The PDK used here is IHP SG13G2 with a modified .lib file: the timing, capacitance and power values were changed, while the .lef, .gds and wire RC files are unchanged. All results below are for the modified .lib, and differ from what the original PDK gives.

<file path="config.mk">
export PLATFORM = ihp-sg13g2
export DESIGN_NAME = hazard_scoreboard
export DESIGN_NICKNAME = d
export VERILOG_FILES = /design/src/rtl/hazard_scoreboard.sv
export SDC_FILE = /design/constraint.sdc
export NUM_CORES = 1
export LEC_CHECK = 0
export BUFFER_PORTS_ARGS = -buffer_cell sg13g2_buf_2
export CAP_MARGIN = 10
export CORE_MARGIN = 35
export CORE_UTILIZATION = 57
export CTS_CLUSTER_SIZE = 7
export DETAILED_ROUTE_END_ITERATION = 10
export LIB_FILES = /design/modified/sg13g2_stdcell_typ_1p20V_25C.lib
export PLACE_DENSITY = 0.87
export SYNTH_ARGS = -nofsm -noshare
export SYNTH_HDL_FRONTEND = slang
export SYNTH_SLANG_ARGS = --single-unit
export TNS_END_PERCENT = 30
</file>
<file path="constraint.sdc">
create_clock -name clk -period 2.34 [get_ports clk]
set_clock_uncertainty 0.2 [all_clocks]
set_input_delay 0.117 -clock clk [delete_from_list [all_inputs] [get_ports clk]]
set_output_delay 0.117 -clock clk [all_outputs]
set_load 0.01 [all_outputs]
</file>
<file path="src/rtl/hazard_scoreboard.sv">
// RAW hazard scoreboard beside ID: tracks DEPTH in-flight writers, stalls/bubbles ID, freezes on a slow MEM load.
// hazard/bubble/freeze are combinational from the entries; freeze overrides stalls and holds all tracked state.
module hazard_scoreboard #(
    parameter int REG_AW   = 4,
    parameter int NUM_SRC  = 2,
    parameter int DEPTH    = 2,
    parameter int MAX_WAIT = 64
) (
    input  logic                      clk,
    input  logic                      rst_n,
    input  logic                      fwd_en,
    input  logic                      id_valid,
    input  logic [NUM_SRC*REG_AW-1:0] id_src,
    input  logic [NUM_SRC-1:0]        id_src_use,
    input  logic [REG_AW-1:0]         id_dest,
    input  logic                      id_wb_en,
    input  logic                      id_mem_r_en,
    input  logic                      flush,
    input  logic                      mem_ready,
    output logic                      hazard,
    output logic                      bubble,
    output logic                      freeze,
    output logic [15:0]               stall_count,
    output logic                      mem_timeout
);

    localparam int WCW = $clog2(MAX_WAIT + 1);
    localparam logic TIMEOUT_ON_ENTRY = (MAX_WAIT <= 1);

    typedef struct packed {
        logic              v;
        logic [REG_AW-1:0] dest;
        logic              wb;
        logic              rd;
    } entry_t;

    typedef enum logic {
        RUN,
        MEM_WAIT
    } state_t;

    entry_t         ent [DEPTH];
    state_t         state;
    logic [WCW-1:0] wait_cnt;
    logic           raw;

    // With forwarding only a load still in EXE cannot be bypassed in time.
    always_comb begin
        raw = 1'b0;
        for (int k = 0; k < NUM_SRC; k++) begin
            if (id_valid && id_src_use[k]) begin
                if (fwd_en) begin
                    if (ent[0].v && ent[0].rd && (ent[0].dest == id_src[k*REG_AW +: REG_AW]))
                        raw = 1'b1;
                end else begin
                    for (int i = 0; i < DEPTH; i++) begin
                        if (ent[i].v && ent[i].wb && (ent[i].dest == id_src[k*REG_AW +: REG_AW]))
                            raw = 1'b1;
                    end
                end
            end
        end
    end

    assign freeze = ent[1].v & ent[1].rd & ~mem_ready;
    assign hazard = raw & ~freeze & ~flush;
    assign bubble = (hazard | flush) & ~freeze;

    always_ff @(posedge clk) begin
        if (!rst_n) begin
            for (int i = 0; i < DEPTH; i++) begin
                ent[i] <= '0;
            end
        end else if (!freeze) begin
            for (int i = DEPTH - 1; i > 0; i--) begin
                ent[i] <= ent[i-1];
            end
            if (bubble) begin
                ent[0] <= '0;
            end else begin
                ent[0].v    <= id_valid;
                ent[0].dest <= id_dest;
                ent[0].wb   <= id_wb_en & id_valid;
                ent[0].rd   <= id_mem_r_en & id_valid;
            end
        end
    end

    // The wait counter is bookkeeping only; freeze itself always follows mem_ready.
    always_ff @(posedge clk) begin
        if (!rst_n) begin
            state       <= RUN;
            wait_cnt    <= '0;
            mem_timeout <= 1'b0;
        end else begin
            case (state)
                RUN: begin
                    if (freeze) begin
                        state       <= MEM_WAIT;
                        wait_cnt    <= WCW'(1);
                        mem_timeout <= mem_timeout | TIMEOUT_ON_ENTRY;
                    end
                end
                MEM_WAIT: begin
                    if (mem_ready) begin
                        state    <= RUN;
                        wait_cnt <= '0;
                    end else begin
                        if (wait_cnt < WCW'(MAX_WAIT))
                            wait_cnt <= wait_cnt + WCW'(1);
                        if (wait_cnt >= WCW'(MAX_WAIT - 1))
                            mem_timeout <= 1'b1;
                    end
                end
                default: begin
                    state    <= RUN;
                    wait_cnt <= '0;
                end
            endcase
        end
    end

    always_ff @(posedge clk) begin
        if (!rst_n) begin
            stall_count <= '0;
        end else if ((hazard || freeze) && (stall_count != 16'hFFFF)) begin
            stall_count <= stall_count + 16'd1;
        end
    end

endmodule

</file>
<file path="ihp-sg13g2_excerpts/config.mk">
# From ihp-sg13g2/config.mk (excerpt)
# The design's config.mk overrides what is set with ?=.
export DONT_USE_CELLS += \
sg13g2_lgcp_1 \
sg13g2_sighold \
sg13g2_slgcp_1 \
sg13g2_dfrbp_2
export CORE_MARGIN ?= 17.5
export PLACE_DENSITY ?= 0.65
export MIN_ROUTING_LAYER    ?= Metal2
export MAX_ROUTING_LAYER    ?= Metal5
</file>
<file path="ihp-sg13g2_excerpts/tech.lef">
# From ihp-sg13g2/lef/sg13g2_tech.lef (excerpt)
LAYER Metal1
  TYPE ROUTING ;
  DIRECTION HORIZONTAL ;
  PITCH 0.42 ;
  WIDTH 0.16 ;
END Metal1
LAYER Metal2
  TYPE ROUTING ;
  DIRECTION VERTICAL ;
  PITCH 0.48 ;
  WIDTH 0.20 ;
END Metal2
LAYER Metal3
  TYPE ROUTING ;
  DIRECTION HORIZONTAL ;
  PITCH 0.42 ;
  WIDTH 0.20 ;
END Metal3
LAYER Metal4
  TYPE ROUTING ;
  DIRECTION VERTICAL ;
  PITCH 0.48 ;
  WIDTH 0.20 ;
END Metal4
LAYER Metal5
  TYPE ROUTING ;
  DIRECTION HORIZONTAL ;
  PITCH 0.42 ;
  WIDTH 0.20 ;
END Metal5
# From ihp-sg13g2/lef/sg13g2_stdcell.lef (excerpt)
SITE CoreSite
  CLASS CORE ;
  SIZE 0.48 BY 3.78 ;
END CoreSite
</file>
<file path="ihp-sg13g2_excerpts/setRC.tcl">
# From ihp-sg13g2/setRC.tcl (excerpt)
# kohm/um and pF/um, for estimates until the routed wires are extracted.
set_layer_rc -layer Metal2 -resistance 2.53519E-03 -capacitance 1.69121E-04
set_layer_rc -layer Metal3 -resistance 1.54329E-03 -capacitance 1.82832E-04
set_layer_rc -layer Metal4 -resistance 6.31424E-04 -capacitance 1.66454E-04
set_layer_rc -layer Metal5 -resistance 6.84051E-04 -capacitance 8.57431E-05
set_wire_rc -signal -resistance 2.07259E-03 -capacitance 1.73072E-04
set_wire_rc -clock -resistance 2.48603E-03 -capacitance 1.44812E-04
</file>
<file path="ihp-sg13g2_excerpts/modified/cells.lib">
/* Modified .lib (not the original IHP SG13G2 values) */
/* An excerpt, not the whole library; the values are the modified ones that the flow read. Cells:
   for some kinds of gate, the type with the most total area after synthesis. Some cells of the
   worst setup path after synthesis are included. Some of that path's arcs have their delay table,
   with only the index points near the path's slews and loads. Of an arc's conditions, only those
   that set its delay on the path are kept. The other tables are samples, cut to their first index
   points. Everything else is left out. */
/* /design/modified/sg13g2_stdcell_typ_1p20V_25C.lib (modified) */
library (sg13g2_stdcell_typ_1p20V_25C) {
  delay_model : table_lookup;
  capacitive_load_unit (1,pf);
  leakage_power_unit : "1pW";
  time_unit : "1ns";
  voltage_unit : "1V";
  input_threshold_pct_fall : 50;
  input_threshold_pct_rise : 50;
  nom_voltage : 1.2;
  output_threshold_pct_fall : 50;
  output_threshold_pct_rise : 50;
  slew_lower_threshold_pct_fall : 20;
  slew_lower_threshold_pct_rise : 20;
  slew_upper_threshold_pct_fall : 80;
  slew_upper_threshold_pct_rise : 80;
  power_lut_template (POWER_7x7ds1) {
    variable_1 : input_transition_time;
    variable_2 : total_output_net_capacitance;
  }
  lu_table_template (TIMING_DELAY_7x7ds1) {
    variable_1 : input_net_transition;
    variable_2 : total_output_net_capacitance;
  }
  power_lut_template (passive_POWER_7x1ds1) {
    variable_1 : input_transition_time;
  }
  cell (sg13g2_a21oi_1) {
    area : 9.072;
    cell_leakage_power : 65.2519;
    pin (Y) {
      direction : "output";
      function : "!((A1*A2)+B1)";
      max_capacitance : 0.3;
      timing () {
        related_pin : "A2";
        timing_sense : negative_unate;
        timing_type : combinational;
        cell_rise (TIMING_DELAY_7x7ds1) {
          index_1 ("0.174, 0.3294");
          index_2 ("0.001, 0.0234, 0.039");
          values ( \
            "0.0931265, 0.230153, 0.315117", \
            "0.113795, 0.275798, 0.366258" \
          );
        }
      }
      internal_power () {
        related_pin : "B1";
        rise_power (POWER_7x7ds1) {
          index_1 ("0.0186, 0.0966");
          index_2 ("0.001, 0.0234");
          values ( \
            "0.00227092, 0.00272402", \
            "0.00221073, 0.00247201" \
          );
        }
      }
    }
    pin (A1) {
      direction : "input";
      capacitance : 0.00301392;
    }
    pin (A2) {
      direction : "input";
      capacitance : 0.00304949;
    }
    pin (B1) {
      direction : "input";
      capacitance : 0.00287829;
    }
  }
  cell (sg13g2_and2_1) {
    area : 9.072;
    cell_leakage_power : 100.455;
    pin (X) {
      direction : "output";
      function : "(A*B)";
      max_capacitance : 0.3;
    }
    pin (A) {
      direction : "input";
      capacitance : 0.00251713;
    }
    pin (B) {
      direction : "input";
      capacitance : 0.00251076;
    }
  }
  cell (sg13g2_and4_1) {
    area : 14.5152;
    pin (X) {
      direction : "output";
      function : "(A*B*C*D)";
      max_capacitance : 0.3;
      timing () {
        related_pin : "B";
        timing_sense : positive_unate;
        timing_type : combinational;
        cell_rise (TIMING_DELAY_7x7ds1) {
          index_1 ("0.0966, 0.174, 0.3294");
          index_2 ("0.001, 0.0234, 0.039");
          values ( \
            "0.185314, 0.283843, 0.33746", \
            "0.213061, 0.313314, 0.367149", \
            "0.256163, 0.359898, 0.414147" \
          );
        }
      }
    }
    pin (A) {
      direction : "input";
      capacitance : 0.00234607;
    }
    pin (B) {
      direction : "input";
      capacitance : 0.00247083;
    }
    pin (C) {
      direction : "input";
      capacitance : 0.00246628;
    }
    pin (D) {
      direction : "input";
      capacitance : 0.00247416;
    }
  }
  cell (sg13g2_buf_1) {
    area : 7.2576;
    cell_leakage_power : 49.6426;
    pin (X) {
      direction : "output";
      function : "A";
      max_capacitance : 0.3;
      timing () {
        related_pin : "A";
        timing_sense : positive_unate;
        timing_type : combinational;
        cell_rise (TIMING_DELAY_7x7ds1) {
          index_1 ("0.0186, 0.0966");
          index_2 ("0.001, 0.0234");
          values ( \
            "0.0680902, 0.157982", \
            "0.113675, 0.204442" \
          );
        }
      }
    }
    pin (A) {
      direction : "input";
      capacitance : 0.00199178;
    }
  }
  cell (sg13g2_dfrbpq_1) {
    area : 48.9888;
    cell_leakage_power : 336.941;
    pin (Q) {
      direction : "output";
      function : "IQ";
      max_capacitance : 0.3;
      timing () {
        related_pin : "CLK";
        timing_sense : non_unate;
        timing_type : rising_edge;
        cell_rise (TIMING_DELAY_7x7ds1) {
          index_1 ("0.0186, 0.0966, 0.174");
          index_2 ("0.0234, 0.039");
          values ( \
            "0.23928, 0.286062", \
            "0.280478, 0.327385", \
            "0.30807, 0.354965" \
          );
        }
      }
    }
    pin (CLK) {
      direction : "input";
      capacitance : 0.00285277;
      internal_power () {
        rise_power (passive_POWER_7x1ds1) {
          index_1 ("0.0186, 0.0966, 0.174");
          values ( \
            "0.0123724, 0.0119398, 0.0119693" \
          );
        }
      }
    }
    pin (D) {
      direction : "input";
      capacitance : 0.00146221;
    }
    pin (RESET_B) {
      direction : "input";
      capacitance : 0.00523926;
    }
    ff (IQ,IQN) {
      clear : "RESET_B'";
      clocked_on : "CLK";
      next_state : "D";
    }
  }
  cell (sg13g2_inv_1) {
    area : 5.4432;
    cell_leakage_power : 37.8019;
    pin (Y) {
      direction : "output";
      function : "!(A)";
      max_capacitance : 0.3;
      timing () {
        related_pin : "A";
        timing_sense : negative_unate;
        timing_type : combinational;
        cell_rise (TIMING_DELAY_7x7ds1) {
          index_1 ("0.0186, 0.0966");
          index_2 ("0.001, 0.0234, 0.039");
          values ( \
            "0.0224155, 0.0925376, 0.139669", \
            "0.0434184, 0.138843, 0.187853" \
          );
        }
      }
    }
    pin (A) {
      direction : "input";
      capacitance : 0.0031542;
    }
  }
  cell (sg13g2_mux2_1) {
    area : 18.144;
    cell_leakage_power : 172.437;
    pin (X) {
      direction : "output";
      function : "(!S*A0)+(S*A1)";
      max_capacitance : 0.3;
      timing () {
        related_pin : "S";
        timing_sense : negative_unate;
        timing_type : combinational;
        when : "(A0 * !A1)";
        cell_fall (TIMING_DELAY_7x7ds1) {
          index_1 ("0.0186, 0.0966, 0.174");
          index_2 ("0.001, 0.0234, 0.039");
          values ( \
            "0.167714, 0.247668, 0.291381", \
            "0.20811, 0.287976, 0.331838", \
            "0.233852, 0.313575, 0.357617" \
          );
        }
      }
      internal_power () {
        related_pin : "S";
        rise_power (POWER_7x7ds1) {
          index_1 ("0.0186, 0.0966");
          index_2 ("0.001, 0.0234");
          values ( \
            "0.00862293, 0.0089845", \
            "0.00853616, 0.00887939" \
          );
        }
      }
    }
    pin (A0) {
      direction : "input";
      capacitance : 0.00266933;
    }
    pin (A1) {
      direction : "input";
      capacitance : 0.00276923;
    }
    pin (S) {
      direction : "input";
      capacitance : 0.0048483;
    }
  }
  cell (sg13g2_nand2_1) {
    area : 7.2576;
    cell_leakage_power : 38.9979;
    pin (Y) {
      direction : "output";
      function : "!(A*B)";
      max_capacitance : 0.3;
    }
    pin (A) {
      direction : "input";
      capacitance : 0.00253962;
    }
    pin (B) {
      direction : "input";
      capacitance : 0.00262075;
    }
  }
  cell (sg13g2_nand3_1) {
    area : 9.072;
    pin (Y) {
      direction : "output";
      function : "!(A*B*C)";
      max_capacitance : 0.3;
      timing () {
        related_pin : "C";
        timing_sense : negative_unate;
        timing_type : combinational;
        cell_fall (TIMING_DELAY_7x7ds1) {
          index_1 ("0.0186, 0.0966, 0.174");
          index_2 ("0.001, 0.0234");
          values ( \
            "0.0680098, 0.22909", \
            "0.0986426, 0.266278", \
            "0.118868, 0.297718" \
          );
        }
      }
    }
    pin (A) {
      direction : "input";
      capacitance : 0.0025342;
    }
    pin (B) {
      direction : "input";
      capacitance : 0.00264835;
    }
    pin (C) {
      direction : "input";
      capacitance : 0.00262167;
    }
  }
  cell (sg13g2_nor2_1) {
    area : 7.2576;
    cell_leakage_power : 34.8279;
    pin (Y) {
      direction : "output";
      function : "!(A+B)";
      max_capacitance : 0.3;
    }
    pin (A) {
      direction : "input";
      capacitance : 0.00374004;
    }
    pin (B) {
      direction : "input";
      capacitance : 0.00359044;
    }
  }
  cell (sg13g2_nor3_1) {
    area : 9.072;
    pin (Y) {
      direction : "output";
      function : "!(A+B+C)";
      max_capacitance : 0.3;
      timing () {
        related_pin : "C";
        timing_sense : negative_unate;
        timing_type : combinational;
        cell_rise (TIMING_DELAY_7x7ds1) {
          index_1 ("0.0966, 0.174, 0.3294");
          index_2 ("0.001, 0.0234, 0.039");
          values ( \
            "0.101509, 0.362356, 0.536537", \
            "0.122425, 0.400872, 0.574655", \
            "0.151676, 0.476835, 0.65622" \
          );
        }
      }
    }
    pin (A) {
      direction : "input";
      capacitance : 0.00370351;
    }
    pin (B) {
      direction : "input";
      capacitance : 0.00371738;
    }
    pin (C) {
      direction : "input";
      capacitance : 0.00356547;
    }
  }
  cell (sg13g2_o21ai_1) {
    area : 9.072;
    cell_leakage_power : 102.578;
    pin (Y) {
      direction : "output";
      function : "!((A1+A2)*B1)";
      max_capacitance : 0.3;
      timing () {
        related_pin : "A1";
        timing_sense : negative_unate;
        timing_type : combinational;
        cell_rise (TIMING_DELAY_7x7ds1) {
          index_1 ("0.0186, 0.0966");
          index_2 ("0.001, 0.0234");
          values ( \
            "0.05481, 0.183374", \
            "0.0781856, 0.209946" \
          );
        }
      }
    }
    pin (A1) {
      direction : "input";
      capacitance : 0.00357384;
    }
    pin (A2) {
      direction : "input";
      capacitance : 0.00354104;
    }
    pin (B1) {
      direction : "input";
      capacitance : 0.00340221;
    }
  }
  cell (sg13g2_or4_1) {
    area : 14.5152;
    cell_leakage_power : 68.26;
    pin (X) {
      direction : "output";
      function : "(A+B+C+D)";
      max_capacitance : 0.3;
      timing () {
        related_pin : "A";
        timing_sense : positive_unate;
        timing_type : combinational;
        cell_rise (TIMING_DELAY_7x7ds1) {
          index_1 ("0.0186, 0.0966");
          index_2 ("0.001, 0.0234");
          values ( \
            "0.071603, 0.145422", \
            "0.117268, 0.190925" \
          );
        }
      }
    }
    pin (A) {
      direction : "input";
      capacitance : 0.0024067;
    }
    pin (B) {
      direction : "input";
      capacitance : 0.00232235;
    }
    pin (C) {
      direction : "input";
      capacitance : 0.00229188;
    }
    pin (D) {
      direction : "input";
      capacitance : 0.00221553;
    }
  }
  cell (sg13g2_tiehi) {
    area : 7.2576;
    cell_leakage_power : 43.5496;
    pin (L_HI) {
      direction : "output";
      function : "1";
    }
  }
  cell (sg13g2_xor2_1) {
    area : 14.5152;
    cell_leakage_power : 73.9268;
    pin (X) {
      direction : "output";
      function : "(A^B)";
      max_capacitance : 0.3;
      timing () {
        related_pin : "A";
        timing_sense : non_unate;
        timing_type : combinational;
        cell_rise (TIMING_DELAY_7x7ds1) {
          index_1 ("0.0186, 0.0966, 0.174");
          index_2 ("0.001, 0.0234");
          values ( \
            "0.0463937, 0.150627", \
            "0.0689983, 0.176776", \
            "0.0828315, 0.198788" \
          );
        }
      }
    }
    pin (A) {
      direction : "input";
      capacitance : 0.00626234;
    }
    pin (B) {
      direction : "input";
      capacitance : 0.00559781;
    }
  }
}
</file>
# results with the modified .lib
-- The excerpt's cells in the synthesized netlist
- instances and area (library cell ; count ; area of all instances (um^2)):
    dfrbpq_1 ; 39 ; 1910.6
    a21oi_1 ; 26 ; 235.9
    mux2_1 ; 13 ; 235.9
    nand2_1 ; 30 ; 217.7
    nor2_1 ; 28 ; 203.2
    xor2_1 ; 14 ; 203.2
    and2_1 ; 19 ; 172.4
    inv_1 ; 19 ; 103.4
    o21ai_1 ; 11 ; 99.8
    buf_1 ; 9 ; 65.3
    nand3_1 ; 6 ; 54.4
    nor3_1 ; 6 ; 54.4
    and4_1 ; 3 ; 43.5
    or4_1 ; 1 ; 14.5
    tiehi ; 1 ; 7.3
    other types (15) ; 41 ; 495.0
    all cells ; 266 ; 4116.5

-- Slew, load and delay along the worst setup path after synthesis
Ideal clock, no wire load.
- path kind: reg2reg
- launch clock arrival: 0.0000 ns
- arc by arc (library cell ; arc ; transitions ; slew at the input (ns) ; output load (pF) ; arc delay (ns)):
    dfrbpq_1 ; CLK -> Q ; rise -> rise ; 0.0000 ; 0.0242 ; 0.2319
    and4_1 ; B -> X ; rise -> rise ; 0.1149 ; 0.0104 ; 0.2334
    nand4_1 ; D -> Y ; rise -> fall ; 0.0806 ; 0.0057 ; 0.1684
    nor3_1 ; C -> Y ; fall -> rise ; 0.1332 ; 0.0059 ; 0.1708
    nand3_1 ; C -> Y ; rise -> fall ; 0.1630 ; 0.0143 ; 0.2211
    a21oi_1 ; A2 -> Y ; fall -> rise ; 0.1778 ; 0.0049 ; 0.1176
    mux2_1 ; S -> X ; rise -> fall ; 0.0853 ; 0.0015 ; 0.2039
- data arrival time: 1.3471 ns
- required time: 2.0056 ns
- path slack: 0.6585 ns

# results with the modified .lib
==> summary.md <==
| Metric | Value |
|---|---|
| Placement Cell Area | `4750 um^2` |
| Worst VDD drop | `2.73 mV` |
| Most numerous cell in the Yosys netlist | `dfrbpq_1` |
| Nets@finish | `389` |
| Setup bufs post-CTS | `0` |
| Setup Viol. Count Final | `0` |
| Die width | `roughly 150 um` |
| Post-DP HPWL | `between 6000 and 7000 um` |
| Top post-synthesis cells by count | `dfrbpq_1 (39), nand2_1 (30), nor2_1 (28), a21oi_1 (26)` |
| Final slew viol count | `0` |
| Max Freq | `0.449 GHz` |
| Crit start category | `primary input` |
| Setup ws final | `0.114 ns` |
| Yosys top cell area share | `46.4%` |
| Crit Path Max Fanout | `7` |
| Leakage | `84.9 nW` |
| Switching share of power | `12.7%` |
| Clock period minus worst slack | `between 2 and 2.5 ns` |
| Post-Syn Area | `slightly above 4000 um^2` |
| Initial DRC count | `roughly 130` |
| FP Rows | `21` |
| ANT cells | `0` |
| Register area share after synthesis | `46.4%` |
| GP Congestion | `0.502` |
| Vias in the first global route | `about 2.0k` |
| Logic pwr share | `under 10%` |
| Tap Cells | `0` |
| Final setup TNS | `0 ns` |
| P&R area growth vs syn | `22.7%` |
| I/O Buffers | `just over 40` |
| Worst path bufs/invs | `4` |
| FF+latch count, synth | `39` |
| Fin Hold WS | `0.0345 ns` |
| Synth Flop Type | `dfrbpq_1` |
| Cell area after layout | `around 5000 um^2` |
| CP delay by family, top | `buffers and inverters` |
| CTS max path bufs | `2` |
| Reg power frac | `69.9%` |
| Die ar. | `about 24000 um^2` |
| Final Hold Viols | `0` |
| Worst EP required | `2.33 ns` |
| Final worst path period share | `95.1%` |
| Largest cells by area after synthesis | `dfrbpq_1 (46%), a21oi_1 (5.7%), mux2_1 (5.7%)` |
| Total grt overflow | `0` |
| Largest net degree at the start of global routing | `9` |
| Slew @ Worst Pin | `0.413 ns` |
| Slowest CP cell | `dlygate4sd3_1` |
| DRC | `0` |
| Pins over their fanout limit | `0` |
| CORE AREA | `6710 um^2` |
| Crit end category | `flop` |
| Die height | `155 um` |
| Routed length on Metal4 | `216 um` |
| Max-Cap Viols | `0` |
| Clock transition at the registers of the reported paths | `approximately 0.060 ns` |
| Net Sw Power | `184 uW` |
| Syn. warnings | `1` |
| Synth Instances | `266` |
| CP most frequent cell | `dlygate4sd3_1` |
| WL Metal2 | `between 4000 and 5000 um` |
| Initial antenna violation count | `0` |
| CTS H-tree lvls | `3` |
| Clock power frac | `24.3%` |
| First-pass DRT Iterations | `4` |
| Syn avg cell area | `roughly 15 um^2` |
| Status | `complete, no violations` |
| Clock sink count | `39` |
| Min-Delay Path Class | `in -> reg` |
| Later-pin clock latency in the skew report | `0.32 ns` |
| IO Count | `42` |
| Metal3 routed WL | `3470 um` |
| Area leader, netlist | `dfrbpq_1` |
| RSZ-0062 raised after global routing | `no` |
| Gr usage total | `4.71%` |
| Post-CTS sizing | `0` |
| Num CTS Buffers | `9` |
| Critical Path AT | `~2.2 ns` |
| CP max stage delay | `0.52 ns` |
| Relative slew slack | `a little over four fifths` |
| Int Pwr | `1.27 mW` |
| Synth cell types | `30` |
| First-pass GRT wire length | `12900 um` |
| CTS Root Cell | `buf_4` |
| PwrDens | `288 nW/um^2` |
| Initial core utilization | `61.4%` |
| Crit path kind | `in -> reg` |
| Via count | `1984` |
| Via/cell ratio | `5.42` |
| Share of layout cells above drive strength 1 | `14.2%` |
| WL final | `8340 um` |
| Routed wire length per instance | `22.8 um` |
| Final Util | `between 70% and 80%` |
| Cells along the critical path | `dlygate4sd3_1 > buf_2 > or2_1 > inv_1 > nor3_1 > and3_1 > nand2_1 > o21ai_1 > dlygate4sd3_1` |
| TritonCTS clock tree | `done` |
| Antenna-violating nets left | `0` |
| Setup WS pre-CTS | `about 0.46 ns` |
-- power groups by stage --
stage | combinational (mW) | sequential [mW] | clock (mW)
final | 0.0846 | 1.02 | 0.353
after detailed placement | 0.0698 | 1.03 | 0
after floorplan | 0.0411 | 1.03 | 0
after global routing | 0.0915 | 1.02 | 0.385
after global placement | 0.0678 | 1.03 | 0
after CTS | 0.0827 | 1.02 | 0.362
-- logic make-up (layout without fill, tap and decap cells) --
logic type | count (synthesis) | in the layout | share of synthesized area [%]
compound gates | 53 | 53 | 12.8
other cells | 1 | 39 | 0.176
flops | 39 | 39 | 46.4
buf+inv | 30 | 92 | 4.89
simple gates | 113 | 113 | 24.0
xor+xnor | 17 | 17 | 5.99
mux | 13 | 13 | 5.73
-- state kept, by name, summed over array words and instances (netlist names) --
| name | count |
|---|---|
| stall_count | 16 |
| ent | 14 |
| wait_cnt | 7 |
| state | 1 |
| mem_timeout | 1 |
-- worst min-delay path: stages --
cell and delay (ns):
buf_2 0.09, inv_1 0.04, buf_1 0.21, a21oi_1 0.06
-- placed cells by master, fill, tap and decap left out, types with 2 or more instances in the layout --
cell type and instances:
inv_1 20, nor2_1 28, a221oi_1 2, xnor2_1 3
buf_1 12, and4_1 3, dlygate4sd3_1 10, and3_1 2
buf_2 41, buf_4 9, nand2b_1 3, a22oi_1 9
nand2_1 30, o21ai_1 11, nand3_1 6, nor3_1 6
a21oi_1 26, tiehi 39, nand4_1 5, nand3b_1 3
mux2_1 13, nor4_1 3, dfrbpq_1 39, xor2_1 14
and2_1 19, a21o_1 5
-- per-stage QoR --
step	std cells	total power [mW]
global route	366	1.49
finish	366	1.45
CTS	366	1.46
floorplan	304	1.07
detailed placement	346	1.10
global placement	346	1.10
-- per-layer routing --
| layer | vias up | part of all wire [%] | track usage [%] |
|---|---|---|---|
| Metal5 | - | 0 | 0 |
| Metal4 | 0 | 2.6 | 0 |
| Metal3 | 42 | 42 | 7.27 |
| Metal2 | 852 | 56 | 12.1 |
| Metal1 | 1090 | - | - |
-- repair_timing --
item,in CTS,in global routing
hold buffers,10,0
hold endpoints to repair,9,0
setup endpoints to repair,0,0
-- path summary, 6_finish.rpt --
path                                               start                  endpoint  slack, ns  cells past startpoint
worst max-delay path                           mem_ready   ent[0][0]$_SDFFCE_PN0P_       0.11                      9
worst min-delay path                               rst_n   ent[1][4]$_SDFFCE_PN0P_       0.03                      4
worst max register to register   ent[1][6]$_SDFFCE_PN0P_   ent[0][0]$_SDFFCE_PN0P_       0.31                      8
worst min register to register  mem_timeout$_SDFFE_PN0P_  mem_timeout$_SDFFE_PN0P_       0.11                      2
-- area by class of cell --
| cell class | instances | area, um^2 |
|---|---|---|
| clock buffer | 9 | 131 |
| clock inverter | 1 | 5.44 |
| fill | 312 | 1650 |
| inverter | 19 | 103 |
| multi-input combinational | 196 | 2000 |
| sequential | 39 | 1910 |
| tie | 39 | 283 |
| timing repair buffer | 63 | 622 |
Power figures use the tool's default switching activity.
